This design was run with a modified .lib file in place of the original IHP SG13G2 PDK's. Gate delays, capacitances and power were changed (see the excerpt below), so these are not the results of the original IHP SG13G2. The PDK's .lef, .gds and wire RC files are unchanged.

<file path="config.mk">
export PLATFORM = ihp-sg13g2
export DESIGN_NAME = tft_arbiter
export DESIGN_NICKNAME = d
export VERILOG_FILES = /design/src/rtl/tft_arbiter.sv
export SDC_FILE = /design/constraint.sdc
export NUM_CORES = 1
export LEC_CHECK = 0
export BUFFER_PORTS_ARGS = -buffer_cell sg13g2_buf_1
export CORE_MARGIN = 25
export CORE_UTILIZATION = 47
export DETAILED_ROUTE_END_ITERATION = 6
export GPL_TIMING_DRIVEN = 0
export LIB_FILES = /design/modified/sg13g2_stdcell_typ_1p20V_25C.lib
export PLACE_DENSITY = 0.78
export SETUP_SLACK_MARGIN = 0.5
export SLEW_MARGIN = 20
export SYNTH_ARGS = -nofsm -noshare
export SYNTH_HDL_FRONTEND = slang
export SYNTH_SLANG_ARGS = --single-unit
export TNS_END_PERCENT = 100
</file>
<file path="constraint.sdc">
create_clock -name clk -period 1 [get_ports clk]
set_clock_uncertainty 0.1 [all_clocks]
set_input_delay 0.3 -clock clk [delete_from_list [all_inputs] [get_ports clk]]
set_output_delay 0.3 -clock clk [all_outputs]
set_load 0.02 [all_outputs]
</file>
<file path="src/rtl/tft_arbiter.sv">
// tft_arbiter: shares one TFT byte transmitter among N_REQ byte-stream
// requesters. Port 0 has strict priority; ports 1..N_REQ-1 are served
// round-robin. A grant covers a whole burst (through the byte flagged last),
// and a watchdog takes the grant back from a requester that stalls mid-burst.
module tft_arbiter #(
  parameter int N_REQ   = 3,
  parameter int TIMEOUT = 1023,
  parameter int CNT_W   = 10
) (
  input  logic               clk,
  input  logic               rst,
  input  logic [N_REQ-1:0]   req_valid,
  input  logic [N_REQ-1:0]   req_dc,
  input  logic [8*N_REQ-1:0] req_data,
  input  logic [N_REQ-1:0]   req_last,
  output logic [N_REQ-1:0]   req_ready,
  output logic [N_REQ-1:0]   grant,
  input  logic               tft_busy,
  output logic               tft_dc,
  output logic [7:0]         tft_data,
  output logic               tft_transmit,
  output logic               active,
  output logic               timeout_err
);

  localparam int PW = $clog2(N_REQ);
  // Counter value at which the next idle cycle completes the timeout.
  localparam logic [CNT_W-1:0] TMO_LAST = (TIMEOUT == 0) ? '0 : CNT_W'(TIMEOUT - 1);

  typedef enum logic [1:0] {ARB, SEND, XMIT, GAP} state_t;

  state_t           r_state, w_state;
  logic [N_REQ-1:0] r_grant, w_grant, w_pick;
  logic [PW-1:0]    r_ptr, w_ptr, w_ptr_adv;
  logic [CNT_W-1:0] r_cnt, w_cnt;
  logic             r_dc, w_dc;
  logic [7:0]       r_data, w_data;
  logic             r_last, w_last;
  logic             r_tmo, w_tmo;
  logic             w_found;
  logic             w_gvalid, w_gdc, w_glast, w_accept;
  logic [7:0]       w_gdata;

  // Arbitration pick: port 0 first, then search upward from r_ptr, wrapping to 1.
  always_comb begin
    w_pick  = '0;
    w_found = 1'b0;
    if (req_valid[0]) begin
      w_pick[0] = 1'b1;
      w_found   = 1'b1;
    end else begin
      for (int i = 1; i < N_REQ; i++) begin
        if (!w_found && req_valid[i] && (i >= int'(r_ptr))) begin
          w_pick[i] = 1'b1;
          w_found   = 1'b1;
        end
      end
      for (int i = 1; i < N_REQ; i++) begin
        if (!w_found && req_valid[i] && (i < int'(r_ptr))) begin
          w_pick[i] = 1'b1;
          w_found   = 1'b1;
        end
      end
    end
  end

  // Select the owner's request lines and the pointer value used on release.
  always_comb begin
    w_gvalid  = 1'b0;
    w_gdc     = 1'b0;
    w_glast   = 1'b0;
    w_gdata   = '0;
    w_ptr_adv = r_ptr;
    for (int i = 0; i < N_REQ; i++) begin
      if (r_grant[i]) begin
        w_gvalid = req_valid[i];
        w_gdc    = req_dc[i];
        w_glast  = req_last[i];
        w_gdata  = req_data[i*8 +: 8];
        // Releasing port 0 leaves the round-robin pointer alone.
        if (i != 0) w_ptr_adv = (i == N_REQ-1) ? PW'(1) : PW'(i + 1);
      end
    end
  end

  assign w_accept = (r_state == SEND) && w_gvalid && !tft_busy;

  // Next-state and datapath updates.
  always_comb begin
    w_state = r_state;
    w_grant = r_grant;
    w_ptr   = r_ptr;
    w_cnt   = r_cnt;
    w_dc    = r_dc;
    w_data  = r_data;
    w_last  = r_last;
    w_tmo   = 1'b0;
    case (r_state)
      ARB: begin
        if (w_found) begin
          w_grant = w_pick;
          w_cnt   = '0;
          w_state = SEND;
        end
      end
      SEND: begin
        if (w_accept) begin
          w_dc    = w_gdc;
          w_data  = w_gdata;
          w_last  = w_glast;
          w_cnt   = '0;
          w_state = XMIT;
        end else if ((TIMEOUT != 0) && !w_gvalid) begin
          // Busy with a valid byte waiting is not a stall; only missing data counts.
          if (r_cnt == TMO_LAST) begin
            w_tmo   = 1'b1;
            w_grant = '0;
            w_ptr   = w_ptr_adv;
            w_cnt   = '0;
            w_state = ARB;
          end else begin
            w_cnt = r_cnt + CNT_W'(1);
          end
        end
      end
      XMIT: w_state = GAP;
      GAP: begin
        // tft_busy is not looked at here: the transmitter needs this cycle to raise it.
        if (r_last) begin
          w_grant = '0;
          w_ptr   = w_ptr_adv;
          w_state = ARB;
        end else begin
          w_state = SEND;
        end
      end
      default: w_state = ARB;
    endcase
  end

  // State registers; reset aborts any burst and drops a pending transmit.
  always_ff @(posedge clk or negedge rst) begin
    if (!rst) begin
      r_state <= ARB;
      r_grant <= '0;
      r_ptr   <= PW'(1);
      r_cnt   <= '0;
      r_dc    <= 1'b0;
      r_data  <= '0;
      r_last  <= 1'b0;
      r_tmo   <= 1'b0;
    end else begin
      r_state <= w_state;
      r_grant <= w_grant;
      r_ptr   <= w_ptr;
      r_cnt   <= w_cnt;
      r_dc    <= w_dc;
      r_data  <= w_data;
      r_last  <= w_last;
      r_tmo   <= w_tmo;
    end
  end

  assign req_ready    = ((r_state == SEND) && !tft_busy) ? r_grant : '0;
  assign grant        = r_grant;
  assign active       = |r_grant;
  assign tft_transmit = (r_state == XMIT);
  assign tft_dc       = r_dc;
  assign tft_data     = r_data;
  assign timeout_err  = r_tmo;

endmodule

</file>
<file path="ihp-sg13g2_excerpts/config.mk">
# From ihp-sg13g2/config.mk (excerpt)
# The design's config.mk overrides what is set with ?=.
export DONT_USE_CELLS += \
sg13g2_lgcp_1 \
sg13g2_sighold \
sg13g2_slgcp_1 \
sg13g2_dfrbp_2
export IO_PLACER_V ?= Metal2
export IO_PLACER_H ?= Metal3
export MIN_ROUTING_LAYER    ?= Metal2
export MAX_ROUTING_LAYER    ?= Metal5
</file>
<file path="ihp-sg13g2_excerpts/tech.lef">
# From ihp-sg13g2/lef/sg13g2_tech.lef (excerpt)
LAYER Metal2
  TYPE ROUTING ;
  DIRECTION VERTICAL ;
  PITCH 0.48 ;
  WIDTH 0.20 ;
END Metal2
LAYER Metal3
  TYPE ROUTING ;
  DIRECTION HORIZONTAL ;
  PITCH 0.42 ;
  WIDTH 0.20 ;
END Metal3
LAYER Metal4
  TYPE ROUTING ;
  DIRECTION VERTICAL ;
  PITCH 0.48 ;
  WIDTH 0.20 ;
END Metal4
LAYER Metal5
  TYPE ROUTING ;
  DIRECTION HORIZONTAL ;
  PITCH 0.42 ;
  WIDTH 0.20 ;
END Metal5
# From ihp-sg13g2/lef/sg13g2_stdcell.lef (excerpt)
SITE CoreSite
  CLASS CORE ;
  SIZE 0.48 BY 3.78 ;
END CoreSite
</file>
<file path="ihp-sg13g2_excerpts/setRC.tcl">
# From ihp-sg13g2/setRC.tcl (excerpt)
# Resistance in kohm and capacitance in pF, per um of wire. Final timing uses extracted values instead.
set_layer_rc -layer Metal2 -resistance 2.53519E-03 -capacitance 1.69121E-04
set_layer_rc -layer Metal3 -resistance 1.54329E-03 -capacitance 1.82832E-04
set_layer_rc -layer Metal4 -resistance 6.31424E-04 -capacitance 1.66454E-04
set_layer_rc -layer Metal5 -resistance 6.84051E-04 -capacitance 8.57431E-05
set_wire_rc -signal -resistance 2.07259E-03 -capacitance 1.73072E-04
set_wire_rc -clock -resistance 2.48603E-03 -capacitance 1.44812E-04
</file>
<file path="ihp-sg13g2_excerpts/modified/cells.lib">
/* Modified .lib (not the original IHP SG13G2 values) */
/* Excerpt of the modified library that the flow read. Cells: for some kinds of gate, the type with
   the most total area after synthesis of run 1. Some cells of the worst setup path after synthesis
   of run 1 are included. Some of that path's arcs have their delay table, with only the index
   points near the path's slews and loads. Where several tables fit an arc's edges, the slowest sets
   its delay; tables that set no delay on this path are left out. The other tables are samples, cut
   to their first index points. Other cells, attributes and tables are omitted. */
/* /design/modified/sg13g2_stdcell_typ_1p20V_25C.lib (modified) */
library (sg13g2_stdcell_typ_1p20V_25C) {
  delay_model : table_lookup;
  capacitive_load_unit (1,pf);
  leakage_power_unit : "1pW";
  time_unit : "1ns";
  voltage_unit : "1V";
  nom_voltage : 1.2;
  power_lut_template (POWER_7x7ds1) {
    variable_1 : input_transition_time;
    variable_2 : total_output_net_capacitance;
  }
  lu_table_template (TIMING_DELAY_7x7ds1) {
    variable_1 : input_net_transition;
    variable_2 : total_output_net_capacitance;
  }
  power_lut_template (passive_POWER_7x1ds1) {
    variable_1 : input_transition_time;
  }
  cell (sg13g2_a21o_1) {
    area : 12.7008;
    pin (X) {
      direction : "output";
      function : "((A1*A2)+B1)";
      max_capacitance : 0.3;
      timing () {
        related_pin : "A1";
        timing_sense : positive_unate;
        timing_type : combinational;
        when : "!B1";
        cell_fall (TIMING_DELAY_7x7ds1) {
          index_1 ("0.0186, 0.0966");
          index_2 ("0.001, 0.0234");
          values ( \
            "0.0855891, 0.144773", \
            "0.11338, 0.173194" \
          );
        }
      }
      timing () {
        related_pin : "A2";
        timing_sense : positive_unate;
        timing_type : combinational;
        when : "!B1";
        cell_fall (TIMING_DELAY_7x7ds1) {
          index_1 ("0.0186, 0.0966, 0.174");
          index_2 ("0.001, 0.0234");
          values ( \
            "0.0935143, 0.153481", \
            "0.122578, 0.183156", \
            "0.142804, 0.204662" \
          );
        }
      }
    }
    pin (A1) {
      direction : "input";
      capacitance : 0.00192948;
      rise_capacitance : 0.00192409;
      fall_capacitance : 0.00193488;
    }
    pin (A2) {
      direction : "input";
      capacitance : 0.00199321;
      rise_capacitance : 0.00202449;
      fall_capacitance : 0.00196193;
    }
    pin (B1) {
      direction : "input";
      capacitance : 0.00186846;
      rise_capacitance : 0.00191413;
      fall_capacitance : 0.00182279;
    }
  }
  cell (sg13g2_a21oi_1) {
    area : 9.072;
    cell_leakage_power : 112.187;
    pin (Y) {
      direction : "output";
      function : "!((A1*A2)+B1)";
      max_capacitance : 0.3;
      timing () {
        related_pin : "A2";
        timing_sense : negative_unate;
        timing_type : combinational;
        cell_fall (TIMING_DELAY_7x7ds1) {
          index_1 ("0.0186, 0.0966");
          index_2 ("0.001, 0.0234, 0.039");
          values ( \
            "0.0406656, 0.128566, 0.188095", \
            "0.0674484, 0.163292, 0.223315" \
          );
        }
      }
      internal_power () {
        related_pin : "B1";
        rise_power (POWER_7x7ds1) {
          index_1 ("0.0186, 0.0966");
          index_2 ("0.001, 0.0234");
          values ( \
            "0.00260164, 0.00312072", \
            "0.00253268, 0.00283201" \
          );
        }
      }
    }
    pin (A1) {
      direction : "input";
      capacitance : 0.00213988;
      rise_capacitance : 0.00212;
      fall_capacitance : 0.00215976;
    }
    pin (A2) {
      direction : "input";
      capacitance : 0.00216514;
      rise_capacitance : 0.00219803;
      fall_capacitance : 0.00213224;
    }
    pin (B1) {
      direction : "input";
      capacitance : 0.00204359;
      rise_capacitance : 0.00209365;
      fall_capacitance : 0.00199353;
    }
  }
  cell (sg13g2_a221oi_1) {
    area : 14.5152;
    pin (Y) {
      direction : "output";
      function : "!((A1*A2)+(B1*B2)+C1)";
      max_capacitance : 0.3;
      timing () {
        related_pin : "B2";
        timing_sense : negative_unate;
        timing_type : combinational;
        when : "(A1 * !A2 * B1 * !C1)";
        cell_rise (TIMING_DELAY_7x7ds1) {
          index_1 ("0.0186, 0.0966, 0.174");
          index_2 ("0.001, 0.0234, 0.039");
          values ( \
            "0.0998225, 0.285417, 0.413062", \
            "0.126728, 0.313959, 0.441914", \
            "0.146465, 0.338837, 0.466947" \
          );
        }
      }
    }
    pin (A1) {
      direction : "input";
      capacitance : 0.00210625;
      rise_capacitance : 0.00208829;
      fall_capacitance : 0.00212421;
    }
    pin (A2) {
      direction : "input";
      capacitance : 0.00213175;
      rise_capacitance : 0.00216604;
      fall_capacitance : 0.00209747;
    }
    pin (B1) {
      direction : "input";
      capacitance : 0.00207642;
      rise_capacitance : 0.00207051;
      fall_capacitance : 0.00208232;
    }
    pin (B2) {
      direction : "input";
      capacitance : 0.00214462;
      rise_capacitance : 0.00219053;
      fall_capacitance : 0.00209872;
    }
    pin (C1) {
      direction : "input";
      capacitance : 0.00202769;
      rise_capacitance : 0.00208269;
      fall_capacitance : 0.00197269;
    }
  }
  cell (sg13g2_and3_1) {
    area : 12.7008;
    cell_leakage_power : 205.327;
    pin (X) {
      direction : "output";
      function : "(A*B*C)";
      max_capacitance : 0.3;
      timing () {
        related_pin : "A";
        timing_sense : positive_unate;
        timing_type : combinational;
        cell_rise (TIMING_DELAY_7x7ds1) {
          index_1 ("0.0186, 0.0966");
          index_2 ("0.001, 0.0234, 0.039");
          values ( \
            "0.0458492, 0.0844091, 0.10683", \
            "0.062067, 0.100887, 0.123455" \
          );
        }
      }
    }
    pin (A) {
      direction : "input";
      capacitance : 0.001775;
      rise_capacitance : 0.00177002;
      fall_capacitance : 0.00177998;
    }
    pin (B) {
      direction : "input";
      capacitance : 0.00176009;
      rise_capacitance : 0.00178957;
      fall_capacitance : 0.0017306;
    }
    pin (C) {
      direction : "input";
      capacitance : 0.00176574;
      rise_capacitance : 0.00180363;
      fall_capacitance : 0.00172784;
    }
  }
  cell (sg13g2_buf_1) {
    area : 7.2576;
    cell_leakage_power : 166.579;
    pin (X) {
      direction : "output";
      function : "A";
      max_capacitance : 0.3;
      timing () {
        related_pin : "A";
        timing_sense : positive_unate;
        timing_type : combinational;
        cell_rise (TIMING_DELAY_7x7ds1) {
          index_1 ("0.0186, 0.0966, 0.174");
          index_2 ("0.001, 0.0234, 0.039");
          values ( \
            "0.0298205, 0.069189, 0.0953346", \
            "0.0497846, 0.0895368, 0.115725", \
            "0.0622728, 0.102467, 0.128606" \
          );
        }
      }
    }
    pin (A) {
      direction : "input";
      capacitance : 0.00219549;
      rise_capacitance : 0.00222395;
      fall_capacitance : 0.00216703;
    }
  }
  cell (sg13g2_dfrbpq_1) {
    area : 48.9888;
    cell_leakage_power : 510.516;
    pin (Q) {
      direction : "output";
      function : "IQ";
      max_capacitance : 0.3;
      timing () {
        related_pin : "CLK";
        timing_sense : non_unate;
        timing_type : rising_edge;
        cell_rise (TIMING_DELAY_7x7ds1) {
          index_1 ("0.0186, 0.0966");
          index_2 ("0.001, 0.0234, 0.039");
          values ( \
            "0.110982, 0.157305, 0.188059", \
            "0.137657, 0.184388, 0.215225" \
          );
        }
      }
    }
    pin (CLK) {
      direction : "input";
      capacitance : 0.00249271;
      rise_capacitance : 0.00267242;
      fall_capacitance : 0.00228306;
      internal_power () {
        rise_power (passive_POWER_7x1ds1) {
          index_1 ("0.0186, 0.0966");
          values ( \
            "0.0106049, 0.0102341" \
          );
        }
      }
    }
    pin (D) {
      direction : "input";
      capacitance : 0.00127766;
      rise_capacitance : 0.00126858;
      fall_capacitance : 0.00128675;
    }
    pin (RESET_B) {
      direction : "input";
      capacitance : 0.00457799;
      rise_capacitance : 0.00458693;
      fall_capacitance : 0.00457054;
    }
    ff (IQ,IQN) {
      clear : "RESET_B'";
      clocked_on : "CLK";
      next_state : "D";
    }
  }
  cell (sg13g2_inv_1) {
    area : 5.4432;
    cell_leakage_power : 63.0032;
    pin (Y) {
      direction : "output";
      function : "!(A)";
      max_capacitance : 0.3;
      timing () {
        related_pin : "A";
        timing_sense : negative_unate;
        timing_type : combinational;
        cell_rise (TIMING_DELAY_7x7ds1) {
          index_1 ("0.0186, 0.0966, 0.174");
          index_2 ("0.001, 0.0234");
          values ( \
            "0.0189195, 0.0781051", \
            "0.0366467, 0.117189", \
            "0.0455026, 0.148148" \
          );
        }
      }
    }
    pin (A) {
      direction : "input";
      capacitance : 0.00301082;
      rise_capacitance : 0.00306516;
      fall_capacitance : 0.0029565;
    }
  }
  cell (sg13g2_nand2_1) {
    area : 7.2576;
    cell_leakage_power : 128.368;
    pin (Y) {
      direction : "output";
      function : "!(A*B)";
      max_capacitance : 0.3;
      timing () {
        related_pin : "A";
        timing_sense : negative_unate;
        timing_type : combinational;
        cell_rise (TIMING_DELAY_7x7ds1) {
          index_1 ("0.0186, 0.0966");
          index_2 ("0.001, 0.0234");
          values ( \
            "0.0165841, 0.063408", \
            "0.0319051, 0.0945445" \
          );
        }
      }
    }
    pin (A) {
      direction : "input";
      capacitance : 0.00199129;
      rise_capacitance : 0.00202007;
      fall_capacitance : 0.00196251;
    }
    pin (B) {
      direction : "input";
      capacitance : 0.0020549;
      rise_capacitance : 0.00213626;
      fall_capacitance : 0.00197354;
    }
  }
  cell (sg13g2_nor2_1) {
    area : 7.2576;
    cell_leakage_power : 96.1913;
    pin (Y) {
      direction : "output";
      function : "!(A+B)";
      max_capacitance : 0.3;
    }
    pin (A) {
      direction : "input";
      capacitance : 0.00261498;
      rise_capacitance : 0.00259047;
      fall_capacitance : 0.00263949;
    }
    pin (B) {
      direction : "input";
      capacitance : 0.00251039;
      rise_capacitance : 0.00257378;
      fall_capacitance : 0.00244699;
    }
  }
  cell (sg13g2_nor3_2) {
    area : 16.3296;
    pin (Y) {
      direction : "output";
      function : "!(A+B+C)";
      max_capacitance : 0.6;
      timing () {
        related_pin : "C";
        timing_sense : negative_unate;
        timing_type : combinational;
        cell_fall (TIMING_DELAY_7x7ds1) {
          index_1 ("0.174, 0.3294");
          index_2 ("0.001, 0.0468, 0.078");
          values ( \
            "0.0331783, 0.0952802, 0.122071", \
            "0.0413087, 0.126968, 0.161216" \
          );
        }
      }
    }
    pin (A) {
      direction : "input";
      capacitance : 0.00495333;
      rise_capacitance : 0.00489676;
      fall_capacitance : 0.0050099;
    }
    pin (B) {
      direction : "input";
      capacitance : 0.00494655;
      rise_capacitance : 0.00494513;
      fall_capacitance : 0.00494796;
    }
    pin (C) {
      direction : "input";
      capacitance : 0.00479179;
      rise_capacitance : 0.00493911;
      fall_capacitance : 0.00464446;
    }
  }
  cell (sg13g2_o21ai_1) {
    area : 9.072;
    cell_leakage_power : 148.169;
    pin (Y) {
      direction : "output";
      function : "!((A1+A2)*B1)";
      max_capacitance : 0.3;
      timing () {
        related_pin : "A1";
        timing_sense : negative_unate;
        timing_type : combinational;
        cell_rise (TIMING_DELAY_7x7ds1) {
          index_1 ("0.0186, 0.0966, 0.174");
          index_2 ("0.001, 0.0234, 0.039");
          values ( \
            "0.0327523, 0.109577, 0.162182", \
            "0.0467207, 0.125456, 0.178199", \
            "0.0558032, 0.139045, 0.191982" \
          );
        }
      }
      internal_power () {
        related_pin : "B1";
        rise_power (POWER_7x7ds1) {
          index_1 ("0.0186, 0.0966, 0.174");
          index_2 ("0.001, 0.0234");
          values ( \
            "0.00182971, 0.00238457", \
            "0.00166401, 0.00212956", \
            "0.00182421, 0.00197327" \
          );
        }
      }
    }
    pin (A1) {
      direction : "input";
      capacitance : 0.0030344;
      rise_capacitance : 0.00311776;
      fall_capacitance : 0.00295103;
    }
    pin (A2) {
      direction : "input";
      capacitance : 0.00300654;
      rise_capacitance : 0.00317479;
      fall_capacitance : 0.00283829;
    }
    pin (B1) {
      direction : "input";
      capacitance : 0.00288867;
      rise_capacitance : 0.00296966;
      fall_capacitance : 0.00280768;
    }
  }
  cell (sg13g2_or2_1) {
    area : 9.072;
    cell_leakage_power : 128.682;
    pin (X) {
      direction : "output";
      function : "(A+B)";
      max_capacitance : 0.3;
      timing () {
        related_pin : "A";
        timing_sense : positive_unate;
        timing_type : combinational;
        cell_rise (TIMING_DELAY_7x7ds1) {
          index_1 ("0.0186, 0.0966, 0.174");
          index_2 ("0.001, 0.0234");
          values ( \
            "0.05073, 0.110107", \
            "0.0841774, 0.144025", \
            "0.105747, 0.166378" \
          );
        }
      }
    }
    pin (A) {
      direction : "input";
      capacitance : 0.00251812;
      rise_capacitance : 0.00250849;
      fall_capacitance : 0.00252775;
    }
    pin (B) {
      direction : "input";
      capacitance : 0.00234306;
      rise_capacitance : 0.00239594;
      fall_capacitance : 0.00229018;
    }
  }
}
</file>
(results with the modified .lib)
# Word-level counts from Yosys, hierarchy flattened
# Cells that the tools add are included.
[totals] wordCells=102 output_inout_bits=18 register_bits=28 input_bits=36
[classes] n_eq_ne=11 muxes=54 addsub=1 n_reduce_logical=24 magnitude_cmp=4
[op_table] op="10-bit two-way mux" count=4
[op_table] op="1-bit two-way mux" count=26
[op_table] op="8-bit two-way mux" count=3
[op_table] op="2-bit two-way mux" count=11
[op_table] op="10-bit case mux with 2 select lines" count=1
[op_table] op="3-bit two-way mux" count=6
[op_table] op="10-bit by 1-bit adder with 10-bit output, second input constant" count=1
[op_table] op="10-bit equality test, second input constant" count=1
[op_table] op="1-bit logical AND" count=10
[op_table] op="3-bit case mux with 3 select lines" count=1
[op_table] op="2-bit inequality test, second input constant" count=4
[op_table] op="2-bit case mux with 4 select lines" count=1
[op_table] op="3-bit AND reduction" count=2
[op_table] op="6-bit AND reduction" count=1
[op_table] op="5-bit AND reduction" count=1
[op_table] op="2-bit equality test, second input constant" count=2
[op_table] op="1-bit logical NOT" count=4
[op_table] op="2-bit case mux with 2 select lines" count=1
[op_table] op="2-bit nonzero test" count=2
[op_table] op="3-bit by 2-bit inequality test with 1-bit output, second input constant" count=1
[op_table] op="3-bit inequality test, second input constant" count=1
[op_table] op="3-bit nonzero test" count=1
[op_table] op="3-bit OR reduction" count=1
[op_table] op="2-bit by 1-bit equality test with 1-bit output, second input constant" count=1
[op_table] op="other kinds (7)" count=7

# Depth between registers and ports, before layout
# Gate-level depths: netlist of run 1.
[depth] depth_word=21 ltp_mapped=7 depth_no_buf=5

# Least setup slack after synthesis of run 1
# No wires, ideal clock.
[synth_timing] path_kind="input-to-reg" start="input req_valid[1]" end="register r_cnt[3]" slack_ps=14 setup_ps=84 cell_stages=5 arrival_ps=802 n_path_buf=0 required_time_ps=816 cell_sequence="a21oi_1 -> a221oi_1 -> nor3_2 -> a21o_1 -> a21o_1"
[synth_between] elab_chain_cells=20 word_cells_on_any_way=27 classes_between="eq/ne (2); mux (12); reduce/logical (13)"
[synth_rtl] item="start: declaration" line_no="12" rtl="input logic [N_REQ-1:0] req_valid,"
[synth_rtl] item="1-bit logical AND" line_no="53" rtl="if (!w_found && req_valid[i] && (i >= int'(r_ptr))) begin"
[synth_rtl] item="1-bit two-way mux" line_no="53"
[synth_rtl] item="1-bit two-way mux" line_no="48" rtl="if (req_valid[0]) begin"
[synth_rtl] item="1-bit logical NOT" line_no="53"
[synth_rtl] item="1-bit logical AND (2 in series)" line_no="53"
[synth_rtl] item="1-bit two-way mux" line_no="53"
[synth_rtl] item="1-bit two-way mux" line_no="48"
[synth_rtl] item="1-bit logical NOT" line_no="59" rtl="if (!w_found && req_valid[i] && (i < int'(r_ptr))) begin"
[synth_rtl] item="1-bit logical AND (2 in series)" line_no="59"
[synth_rtl] item="1-bit two-way mux" line_no="59"
[synth_rtl] item="1-bit two-way mux" line_no="48"
[synth_rtl] item="1-bit logical NOT" line_no="59"
[synth_rtl] item="1-bit logical AND (2 in series)" line_no="59"
[synth_rtl] item="1-bit two-way mux" line_no="59"
[synth_rtl] item="1-bit two-way mux" line_no="48"
[synth_rtl] item="2-bit inequality test (no source line)"
[synth_rtl] item="3-bit AND reduction (no source line)"
[synth_rtl] item="end signal: assignment" line_no="156" rtl="r_cnt <= w_cnt;"
[synth_rtl] item="end: declaration" line_no="35" rtl="logic [CNT_W-1:0] r_cnt, w_cnt;"
# Parallel ways exist; a longest one is shown, timed or not. The select of a mux whose other input is x is not followed.
# A chain may end at the register's enable or synchronous reset.

# Worst setup path after layout of run 1
[layout_timing] start="register r_cnt[7]" end="register r_cnt[3]"
[layout_between] elab_chain_cells=5
[layout_rtl] item="10-bit equality test" line_no="115" rtl="if (r_cnt == TMO_LAST) begin"
[layout_rtl] item="10-bit two-way mux" line_no="115"
[layout_rtl] item="10-bit two-way mux" line_no="113" rtl="end else if ((TIMEOUT != 0) && !w_gvalid) begin"
[layout_rtl] item="10-bit two-way mux" line_no="107" rtl="if (w_accept) begin"
[layout_rtl] item="10-bit case mux with 2 select lines" line_no="98" rtl="case (r_state)"
# No other way between the ends. The select of a mux whose other input is x is not followed.

# Use of the excerpt's cells after synthesis of run 1
[synth_cell_usage] cell="dfrbpq_1" count=28 area_um2=1371.7
[synth_cell_usage] cell="a21oi_1" count=20 area_um2=181.4
[synth_cell_usage] cell="o21ai_1" count=20 area_um2=181.4
[synth_cell_usage] cell="nand2_1" count=20 area_um2=145.2
[synth_cell_usage] cell="nor2_1" count=16 area_um2=116.1
[synth_cell_usage] cell="inv_1" count=14 area_um2=76.2
[synth_cell_usage] cell="a21o_1" count=5 area_um2=63.5
[synth_cell_usage] cell="a221oi_1" count=4 area_um2=58.1
[synth_cell_usage] cell="buf_1" count=7 area_um2=50.8
[synth_cell_usage] cell="and3_1" count=3 area_um2=38.1
[synth_cell_usage] cell="or2_1" count=2 area_um2=18.1
[synth_cell_usage] cell="nor3_2" count=1 area_um2=16.3
[synth_cell_usage] cell="types not in the excerpt (15)" count=60 area_um2=629.0
[synth_cell_usage] cell="all cells" count=200 area_um2=2946.0

# Cell delays on the worst setup path before layout of run 1
# No wires, ideal clock.
[synth_launch] path_kind="input-to-reg" port_arrival_ns=0.3000
[synth_arcs] cell="a21oi_1" arc="A2 -> Y" edges="rise -> fall" in_slew_ns=0.0000 load_cap_pF=0.0084 arc_delay_ns=0.0627
[synth_arcs] cell="a221oi_1" arc="B2 -> Y" edges="fall -> rise" in_slew_ns=0.0629 load_cap_pF=0.0100 arc_delay_ns=0.1902
[synth_arcs] cell="nor3_2" arc="C -> Y" edges="rise -> fall" in_slew_ns=0.1805 load_cap_pF=0.0183 arc_delay_ns=0.0574
[synth_arcs] cell="a21o_1" arc="A1 -> X" edges="fall -> fall" in_slew_ns=0.0413 load_cap_pF=0.0020 arc_delay_ns=0.0962
[synth_arcs] cell="a21o_1" arc="A2 -> X" edges="fall -> fall" in_slew_ns=0.0231 load_cap_pF=0.0013 arc_delay_ns=0.0960
[synth_capture] arrival_ns=0.8024 required_time_ns=0.8161 slack_ns=0.0137

(results with the modified .lib)
==> results.json, run 1 <==
{
  "min_path_cells": 1,
  "synth_cell_types": 27,
  "die_w_um": 129.2,
  "final_layout_size_suffix_gt1_share_pct": 33.43,
  "rsz0062_at_grt": "yes",
  "synthesis.area_sq_um": 2947,
  "startpoint_type": "flip-flop",
  "synth_area_leader_cell": "dfrbpq_1",
  "cp_top_family": "simple AND/OR/NAND/NOR gates",
  "multi_input_area_sq_um": 1540,
  "num_vias": 2283,
  "n_antenna_cell": 0,
  "cp_common_cell": "a21o_1",
  "max_cap_violations": 0,
  "drc": 0,
  "post_drt_wl_per_cell_um": 31.35,
  "post-place-ws_ps": -185.4,
  "clock_latency_ps": 120,
  "critical_path_buf_inv_count": 2,
  "stdcell_area_sq_um": 4942,
  "drt_iter0_markers": 230,
  "cp_slowest_cell": "nor4_1",
  "required_ps": 940,
  "yosysMostFrequentCell": "dfrbpq_1",
  "avgSynthCellArea_sq_um": 14.73,
  "cts.clk_slew.worst_paths_ps": 30,
  "htree_levels": 2,
  "status": "finished with violations",
  "yosysSeqAreaShare_pct": 46.56,
  "die_area_sq_um": 16690,
  "crit_arrival_ps": 1030,
  "grt_max_degree": 9,
  "min_path_type": "reg2reg",
  "synth_cells": 200,
  "viasPerCell": 6.637,
  "tns_ps": -330.5,
  "grt.overflow.total": 0,
  "drt-total-wl_um": 10780,
  "fp.coreArea_sq_um": 5951,
  "cts_buffer_depth": 2,
  "r2r_cells": 7,
  "switchingPower_mw": 2.182,
  "crit_chain": "nand4_1 > buf_1 > nor4_1 > nor3_2 > buf_2 > a21o_1 > a21o_1",
  "final-setup-viol-count": 11,
  "layout_setup_ws_ps": -96.99,
  "cts_buffers": 5,
  "chipHeight_um": 129.2,
  "crit_fanout": 4,
  "synth_common_cells": "dfrbpq_1, a21oi_1, nand2_1, o21ai_1, nor2_1",
  "io_pins": 54,
  "relSlewSlack_pct": 88.58,
  "ir_drop_uv": 10310,
  "cts_tree": "done",
  "drt_pass1_iterations": 4,
  "place_area_sq_um": 3625,
  "timing.hold.ws_ps": 100.1,
  "intPower_mw": 4.069,
  "start_util_pct": 49.51,
  "ys_ff_latch": 28,
  "synth_flop_cell": "dfrbpq_1",
  "grt_pass1_wl_um": 14870,
  "finalCriticalPeriod_ps": 1097,
  "hp-start": "r_cnt[4]",
  "core.rowCount": 20,
  "reg2reg_from": "r_cnt[7]",
  "yosys.area.top_type_share_pct": 46.56,
  "final-hold-violation-count": 0,
  "worst_path_largest_cell_delay_ps": 240,
  "endpoint_kind": "flip-flop",
  "fillCellCount": 207,
  "worstReg2RegEnd": "r_cnt[3]",
  "cts_hold_buf": 0,
  "grt_usage_pct": 8.274,
  "root_buffer": "buf_4",
  "finalWeightedCongestion": 0.5503,
  "syn_to_final_growth_pct": 67.73,
  "grt_pass1_vias": 2007,
  "layoutNonFillerInstCount": 344,
  "hpwl_um": 5846,
  "cts_sinks": 28,
  "combinationalPowerShare_pct": 57.7,
  "p_seq_share_pct": 35.2,
  "ys_warn_count": 1,
  "taps": 0,
  "final_nets": 379,
  "violations": "negative setup slack",
  "clock.fmax_ghz": 0.9116,
  "whs_endpoint": "r_cnt[4]",
  "regToRegSetupSlack_ps": -100,
  "antenna_found_initial": 0,
  "ant_nets": 0,
  "fanout_violations": 0,
  "dp_cells": 270,
  "worstMarginPinSlew_ps": 286.2,
  "portBuffers": 53,
  "clockPowerShare_pct": 7.1,
  "drv_slew": 0,
  "crit_type": "reg2reg",
  "sw_frac_of_total_pct": 34.91,
  "regArea_sq_um": 1406,
  "power_density_nw_per_um2": 1265,
  "synth_area_leaders": "dfrbpq_1, a21oi_1, o21ai_1, a22oi_1, nand2_1",
  "syn_nets": 236,
  "leakage_nw": 160.1,
  "min_period_over_period_pct": 109.7
}
-- cell type report --
class                   instances  area share [%]
plain buffers                  10           3.084
repair buffers                136           33.22
clock buffers                   8           1.909
inverters                      14           2.166
flip-flops and latches         28           28.45
multi-input cells             148           31.17
-- stage by stage --
stage          utilization (%)  power, mW
4_1_cts                  79.57      5.699
5_1_grt                  83.05      6.559
6_report                 83.05      6.252
3_5_place_dp             60.91      4.157
3_3_place_gp             58.84      4.015
2_1_floorplan                -      3.511
-- state kept, by name, summed over array words and instances, names as in the netlist --
register,cells
tft_dc,1
r_state,2
timeout_err,1
r_ptr,2
grant,3
r_last,1
tft_data,8
r_cnt,10
-- cells in the final DEF, fill, tap and decap left out, drive strengths merged, types with 5 or more instances in the layout --
master	instances
inv	14
nand3	5
nor2b	6
a22oi	15
a21oi	20
nand2	20
buf	154
nor2	16
a21o	5
nand2b	7
nor3	10
dfrbpq	28
o21ai	20
-- what timing repair did --
item / 4_1_cts / 5_1_grt
gates resized for setup: 103 / 19
cloned: 0 / 0
pin swaps: 24 / 16
setup endpoints to repair: 74 / 48
endpoints found under the hold margin: 0 / 0
setup buffers: 52 / 14
-- routing by layer --
metal / global-route usage, % / wire length (um)
Metal5: 0 / 16
Metal4: 0.3708 / 1087
Metal3: 11.05 / 4199
Metal2: 23.22 / 5479
-- worst max-delay path by stage --
| stage | startpoint | cells after the start | end | slack [ps] |
|---|---|---|---|---|
| 2_1_floorplan | req_valid[0] | 5 | r_cnt[3] | 20 |
| 3_3_place_gp | req_valid[0] | 6 | r_cnt[3] | -140 |
| 3_5_place_dp | req_valid[0] | 7 | r_cnt[3] | -190 |
| 4_1_cts | grant[2] | 7 | active | 50 |
| 5_1_grt | r_cnt[7] | 7 | r_cnt[3] | -120 |
| 6_report | r_cnt[7] | 7 | r_cnt[3] | -100 |
-- power groups by stage --
| stage | logic (mW) | clock network, mW | registers [mW] |
|---|---|---|---|
| final | 3.61 | 0.444 | 2.20 |
| after global routing | 3.84 | 0.491 | 2.23 |
| after CTS | 3.09 | 0.435 | 2.18 |
| after detailed placement | 1.97 | 0 | 2.19 |
| after global placement | 1.81 | 0 | 2.21 |
| after floorplan | 1.23 | 0 | 2.28 |
-- cell families after synthesis --
family | count (synthesis) | share of synthesized area [%]
AND/OR/NAND/NOR | 84 | 25.56
buffers and inverters | 24 | 5.912
AO/OA/AOI/OAI | 64 | 21.97
flip-flops | 28 | 46.56
No activity file was read; power rests on OpenSTA's default activity.
==> run 2: changes to the inputs <==
Settings changed: CORE_UTILIZATION 47 to 52, GPL_TIMING_DRIVEN 0 to unset, PLACE_DENSITY 0.78 to 0.82.
Clock period 1 ns to 1.05 ns, I/O delays scaled along.
(results with the modified .lib)
==> results.json, run 2 (synthesis gave the netlist of run 1 again) <==
{
  "core.rowCount": 19,
  "antenna_found_initial": 0,
  "final-hold-violation-count": 0,
  "ir_drop_uv": 16640,
  "num_vias": 2321,
  "cts_sinks": 28,
  "die_area_sq_um": 15690,
  "chipHeight_um": 125.3,
  "root_buffer": "buf_4",
  "required_ps": 980,
  "p_seq_share_pct": 37.5,
  "cts.clk_slew.worst_paths_ps": 30,
  "grt.overflow.total": 0,
  "grt_max_degree": 9,
  "grt_usage_pct": 7.960,
  "portBuffers": 53,
  "final-setup-viol-count": 0,
  "relSlewSlack_pct": 93.21,
  "switchingPower_mw": 2.006,
  "drt-total-wl_um": 10950,
  "htree_levels": 2,
  "place_area_sq_um": 3594,
  "viasPerCell": 6.908,
  "io_pins": 54,
  "syn_to_final_growth_pct": 61.58,
  "final_util_pct": 89.10,
  "grt_pass1_vias": 1956,
  "crit_type": "in2reg",
  "layout_common_cells": "buf_1, buf_2, buf_8, dfrbpq_2, o21ai_1",
  "fanout_violations": 0,
  "intPower_mw": 3.683,
  "multi_input_area_sq_um": 1531,
  "clock_latency_ps": 120,
  "top_layer_used": "Metal5",
  "taps": 0,
  "regArea_sq_um": 1410,
  "min_path_type": "reg2reg",
  "crit_chain": "buf_8 > nand3b_1 > buf_2 > a22oi_1 > nand3b_1 > buf_2 > buf_8 > buf_1 > o21ai_1",
  "startpoint_type": "input port",
  "post_drt_wl_per_cell_um": 32.58,
  "fp.coreArea_sq_um": 5343,
  "cp_slowest_cell": "a22oi_1",
  "timing.hold.ws_ps": 105.2,
  "cp_top_family": "buffers and inverters",
  "finalWeightedCongestion": 0.5730,
  "final_nets": 371,
  "crit_fanout": 6,
  "cts_tree": "done",
  "worst_path_largest_cell_delay_ps": 130,
  "cts_buffers": 5,
  "hpwl_um": 5495,
  "max_cap_violations": 0,
  "finalCriticalPeriod_ps": 1027,
  "drv_slew": 0,
  "largest_register_ffs": 10,
  "drt_pass1_iterations": 5,
  "grt_pass1_wl_um": 13910,
  "n_antenna_cell": 0,
  "min_period_over_period_pct": 97.85,
  "endpoint_kind": "flip-flop",
  "max_flop_register": "r_cnt",
  "worstMarginPinSlew_ps": 170.3,
  "drt_iter0_markers": 214,
  "critical_path_buf_inv_count": 5,
  "combinationalPowerShare_pct": 55.0,
  "fillCellCount": 151,
  "sw_frac_of_total_pct": 35.26,
  "cts_buffer_depth": 2,
  "tns_ps": 0,
  "final_common_cell": "buf_1",
  "drc": 0,
  "drt-metal2-wl_um": 5103,
  "die_w_um": 125.3,
  "rsz0062_at_grt": "yes",
  "ant_nets": 0,
  "status": "complete, no violations",
  "cts_hold_buf": 0,
  "clockPowerShare_pct": 7.5,
  "stdcell_area_sq_um": 4761,
  "start_util_pct": 55.14,
  "final_layout_size_suffix_gt1_share_pct": 34.23,
  "clock.fmax_ghz": 0.9733,
  "wl_metal4_um": 1691,
  "power_density_nw_per_um2": 1195,
  "leakage_nw": 120.3,
  "crit_arrival_ps": 960,
  "wl_metal3_um": 4120
}
run 2: changes by cell type in the layout (fill, tap and decap cells not counted), sizes merged:
cell	change
buf	-8
run 2: worst paths after layout:
path	startpoint	end	slack [ps]	cells past startpoint
max	req_valid[0]	tft_dc	20	9
min	r_cnt[4]	r_cnt[4]	110	1
max reg2reg	grant[1]	tft_dc	70	8
min reg2reg	r_cnt[4]	r_cnt[4]	110	1
max in group asynchronous	rst	tft_data[6]	500	2
min in group asynchronous	rst	r_cnt[6]	250	1
run 2: final cells by class:
cell class | count | area share (%)
repair buffers | 138 | 34.11
flip-flops and latches | 28 | 29.61
inverters | 14 | 2.134
multi-input cells | 148 | 32.16
clock buffers | 8 | 1.982
run 2: repair_timing:
action	CTS	global route
endpoints found under the setup margin	71	57
setup buffers	33	19
pin swaps	21	22
gates resized for setup	88	25
run 2: through the flow:
step                power (mW)  setup WS, ps  std cells
floorplan                3.344         51.64        200
global placement         3.754        0.6721        276
detailed placement       3.797        -34.92        276
CTS                      5.028         123.7        317
global route             5.980        -24.93        336
finish                   5.690         22.61        336
run 2: power by group through the flow:
stage          registers (mW)  logic (mW)  clock network, mW
5_1_grt                  2.16        3.36              0.467
6_report                 2.13        3.13              0.427
2_1_floorplan            2.17        1.17                  0
3_5_place_dp             2.11        1.69                  0
3_3_place_gp             2.10        1.66                  0
4_1_cts                  2.11        2.50              0.411
run 2: per-layer routing:
metal   GRT usage [%]  up-vias
Metal3          10.59      219
Metal5              0        -
Metal4         0.9462       10
Metal1              -     1007
Metal2          21.79     1085
==> run 3: changes to the inputs <==
==> constraint.sdc (replaced) <==
create_clock -name clk -period 1.05 [get_ports clk]
set_clock_uncertainty 0.1 [all_clocks]
set_input_delay 0.1575 -clock clk [delete_from_list [all_inputs] [get_ports clk]]
set_output_delay 0.1575 -clock clk [all_outputs]
set_load 0.02 [all_outputs]
(results with the modified .lib)
==> results.json, run 3 (synthesis gave the netlist of run 1 again) <==
{
  "cts_buffer_depth": 2,
  "fp.coreArea_sq_um": 5343,
  "worstMarginPinSlew_ps": 178.2,
  "max_cap_violations": 0,
  "drv_slew": 0,
  "final-setup-viol-count": 0,
  "drt_pass1_iterations": 4,
  "cp_top_family": "simple AND/OR/NAND/NOR gates",
  "sw_frac_of_total_pct": 34.75,
  "drt-metal2-wl_um": 4712,
  "regToRegSetupSlack_ps": 90,
  "intPower_mw": 3.400,
  "viasPerCell": 6.540,
  "final_layout_size_suffix_gt1_share_pct": 26.40,
  "drc": 0,
  "whs_endpoint": "grant[1]",
  "clockPowerShare_pct": 7.8,
  "root_buffer": "buf_4",
  "taps": 0,
  "r2r_cells": 6,
  "drt-total-wl_um": 9144,
  "p_seq_share_pct": 39.5,
  "critical_path_buf_inv_count": 1,
  "finalWeightedCongestion": 0.5262,
  "power_density_nw_per_um2": 1217,
  "post-place-ws_ps": 60.62,
  "num_vias": 2106,
  "core.rowCount": 19,
  "ir_drop_uv": 15000,
  "combinationalPowerShare_pct": 52.7,
  "crit_arrival_ps": 900,
  "chipHeight_um": 125.3,
  "fillCellCount": 201,
  "die_area_sq_um": 15690,
  "hpwl_um": 5472,
  "relSlewSlack_pct": 92.89,
  "worstReg2RegEnd": "r_cnt[9]",
  "final_nets": 357,
  "crit_fanout": 3,
  "max_flop_register": "r_cnt",
  "n_antenna_cell": 0,
  "grt_max_degree": 9,
  "fanout_violations": 0,
  "leakage_nw": 137.3,
  "switchingPower_mw": 1.811,
  "hp-start": "req_valid[1]",
  "largest_register_ffs": 10,
  "endpoint_kind": "flip-flop",
  "grt_pass1_wl_um": 12430,
  "required_ps": 980,
  "clock.fmax_ghz": 1.037,
  "crit_chain": "nand4_1 > buf_1 > nand2b_1 > or2_1 > a21o_1 > a21o_1",
  "wl_metal4_um": 1145,
  "min_period_over_period_pct": 91.86,
  "clock_latency_ps": 110,
  "grt_pass1_vias": 1872,
  "tns_ps": 0,
  "wl_metal3_um": 3270,
  "die_w_um": 125.3,
  "cts_hold_buf": 0,
  "portBuffers": 53,
  "cts.clk_slew.worst_paths_ps": 30,
  "start_util_pct": 55.14,
  "cts_sinks": 28,
  "post_drt_wl_per_cell_um": 28.40,
  "drt_iter0_markers": 286,
  "reg2reg_from": "r_cnt[7]",
  "finalCriticalPeriod_ps": 964.6,
  "rsz0062_at_grt": "yes",
  "cp_common_cell": "a21o_1",
  "worst_path_largest_cell_delay_ps": 140,
  "grt.overflow.total": 0,
  "io_pins": 54,
  "cp_slowest_cell": "dfrbpq_1",
  "power_mw": 5.212,
  "layout_setup_ws_ps": 85.43,
  "grt_usage_pct": 7.078,
  "cts_tree": "done",
  "syn_to_final_growth_pct": 45.38,
  "final-hold-violation-count": 0,
  "antenna_found_initial": 0,
  "crit_type": "reg2reg",
  "htree_levels": 2,
  "startpoint_type": "flip-flop",
  "ant_nets": 0,
  "min_path_cells": 3,
  "cts_buffers": 5,
  "status": "complete, no violations",
  "min_path_type": "in2reg",
  "layout_common_cells": "buf_1, buf_2, o21ai_1, a21oi_1",
  "final_common_cell": "buf_1"
}
==> run 3: worst max path at each step <==
stage | endpoint | start | slack, ps | cells past startpoint
6_report | r_cnt[9] | r_cnt[7] | 90 | 6
5_1_grt | r_ptr[0] | r_cnt[7] | 10 | 6
4_1_cts | r_ptr[0] | r_cnt[6] | 150 | 6
3_5_place_dp | r_cnt[9] | req_valid[1] | 60 | 6
3_3_place_gp | tft_dc | req_valid[0] | 100 | 6
2_1_floorplan | r_cnt[3] | grant[1] | 150 | 6
==> run 3: final cells by class <==
class | count | area (sq um) | area share, %
clock buffers | 8 | 94.35 | 2.202
inverters | 14 | 97.98 | 2.287
multi-input cells | 148 | 1490 | 34.77
flip-flops and latches | 28 | 1395 | 32.57
repair buffers | 124 | 1207 | 28.17
==> run 3: power by group through the flow <==
stage          clock network [mW]  logic [mW]  registers [mW]
2_1_floorplan                   0        1.11            2.15
3_3_place_gp                    0        1.63            2.06
3_5_place_dp                    0        1.66            2.07
4_1_cts                     0.403        2.27            2.03
5_1_grt                     0.457        2.98            2.08
6_report                    0.406        2.75            2.06
==> run 3: worst reg2reg max path, delay by kind of cell, from the launching register on <==
family | cells | stage delay [ps]
AND/OR/NAND/NOR | 3 | 360
AO/OA/AOI/OAI | 2 | 220
flip-flops | 1 | 140
buffers and inverters | 1 | 60
==> run 3: routing by layer <==
metal   vias to the layer above  share of wire [%]  GRT usage [%]
Metal1                      986                  -              -
Metal2                      943                 52          19.99
Metal3                      171                 36          9.457
Metal4                        6                 13         0.1774
Metal5                        -               0.16              0
==> run 3: per-stage QoR <==
step                      std cells  cell area (sq um)  utilization [%]  hold slack [ps]
after global placement          267               3485            65.23            73.29
final                           322               4284            80.17            72.35
after global routing            322               4284            80.17            73.44
after CTS                       304               4059            75.96            69.79
after detailed placement        267               3485            65.23            76.12
after floorplan                 200               3046                -            75.38
==> run 3: what timing repair did <==
action / 4_1_cts / 5_1_grt
pin swaps: 22 / 10
setup endpoints to repair: 46 / 46
setup buffers: 29 / 18
gates resized for setup: 57 / 17
gates cloned: 0 / 0
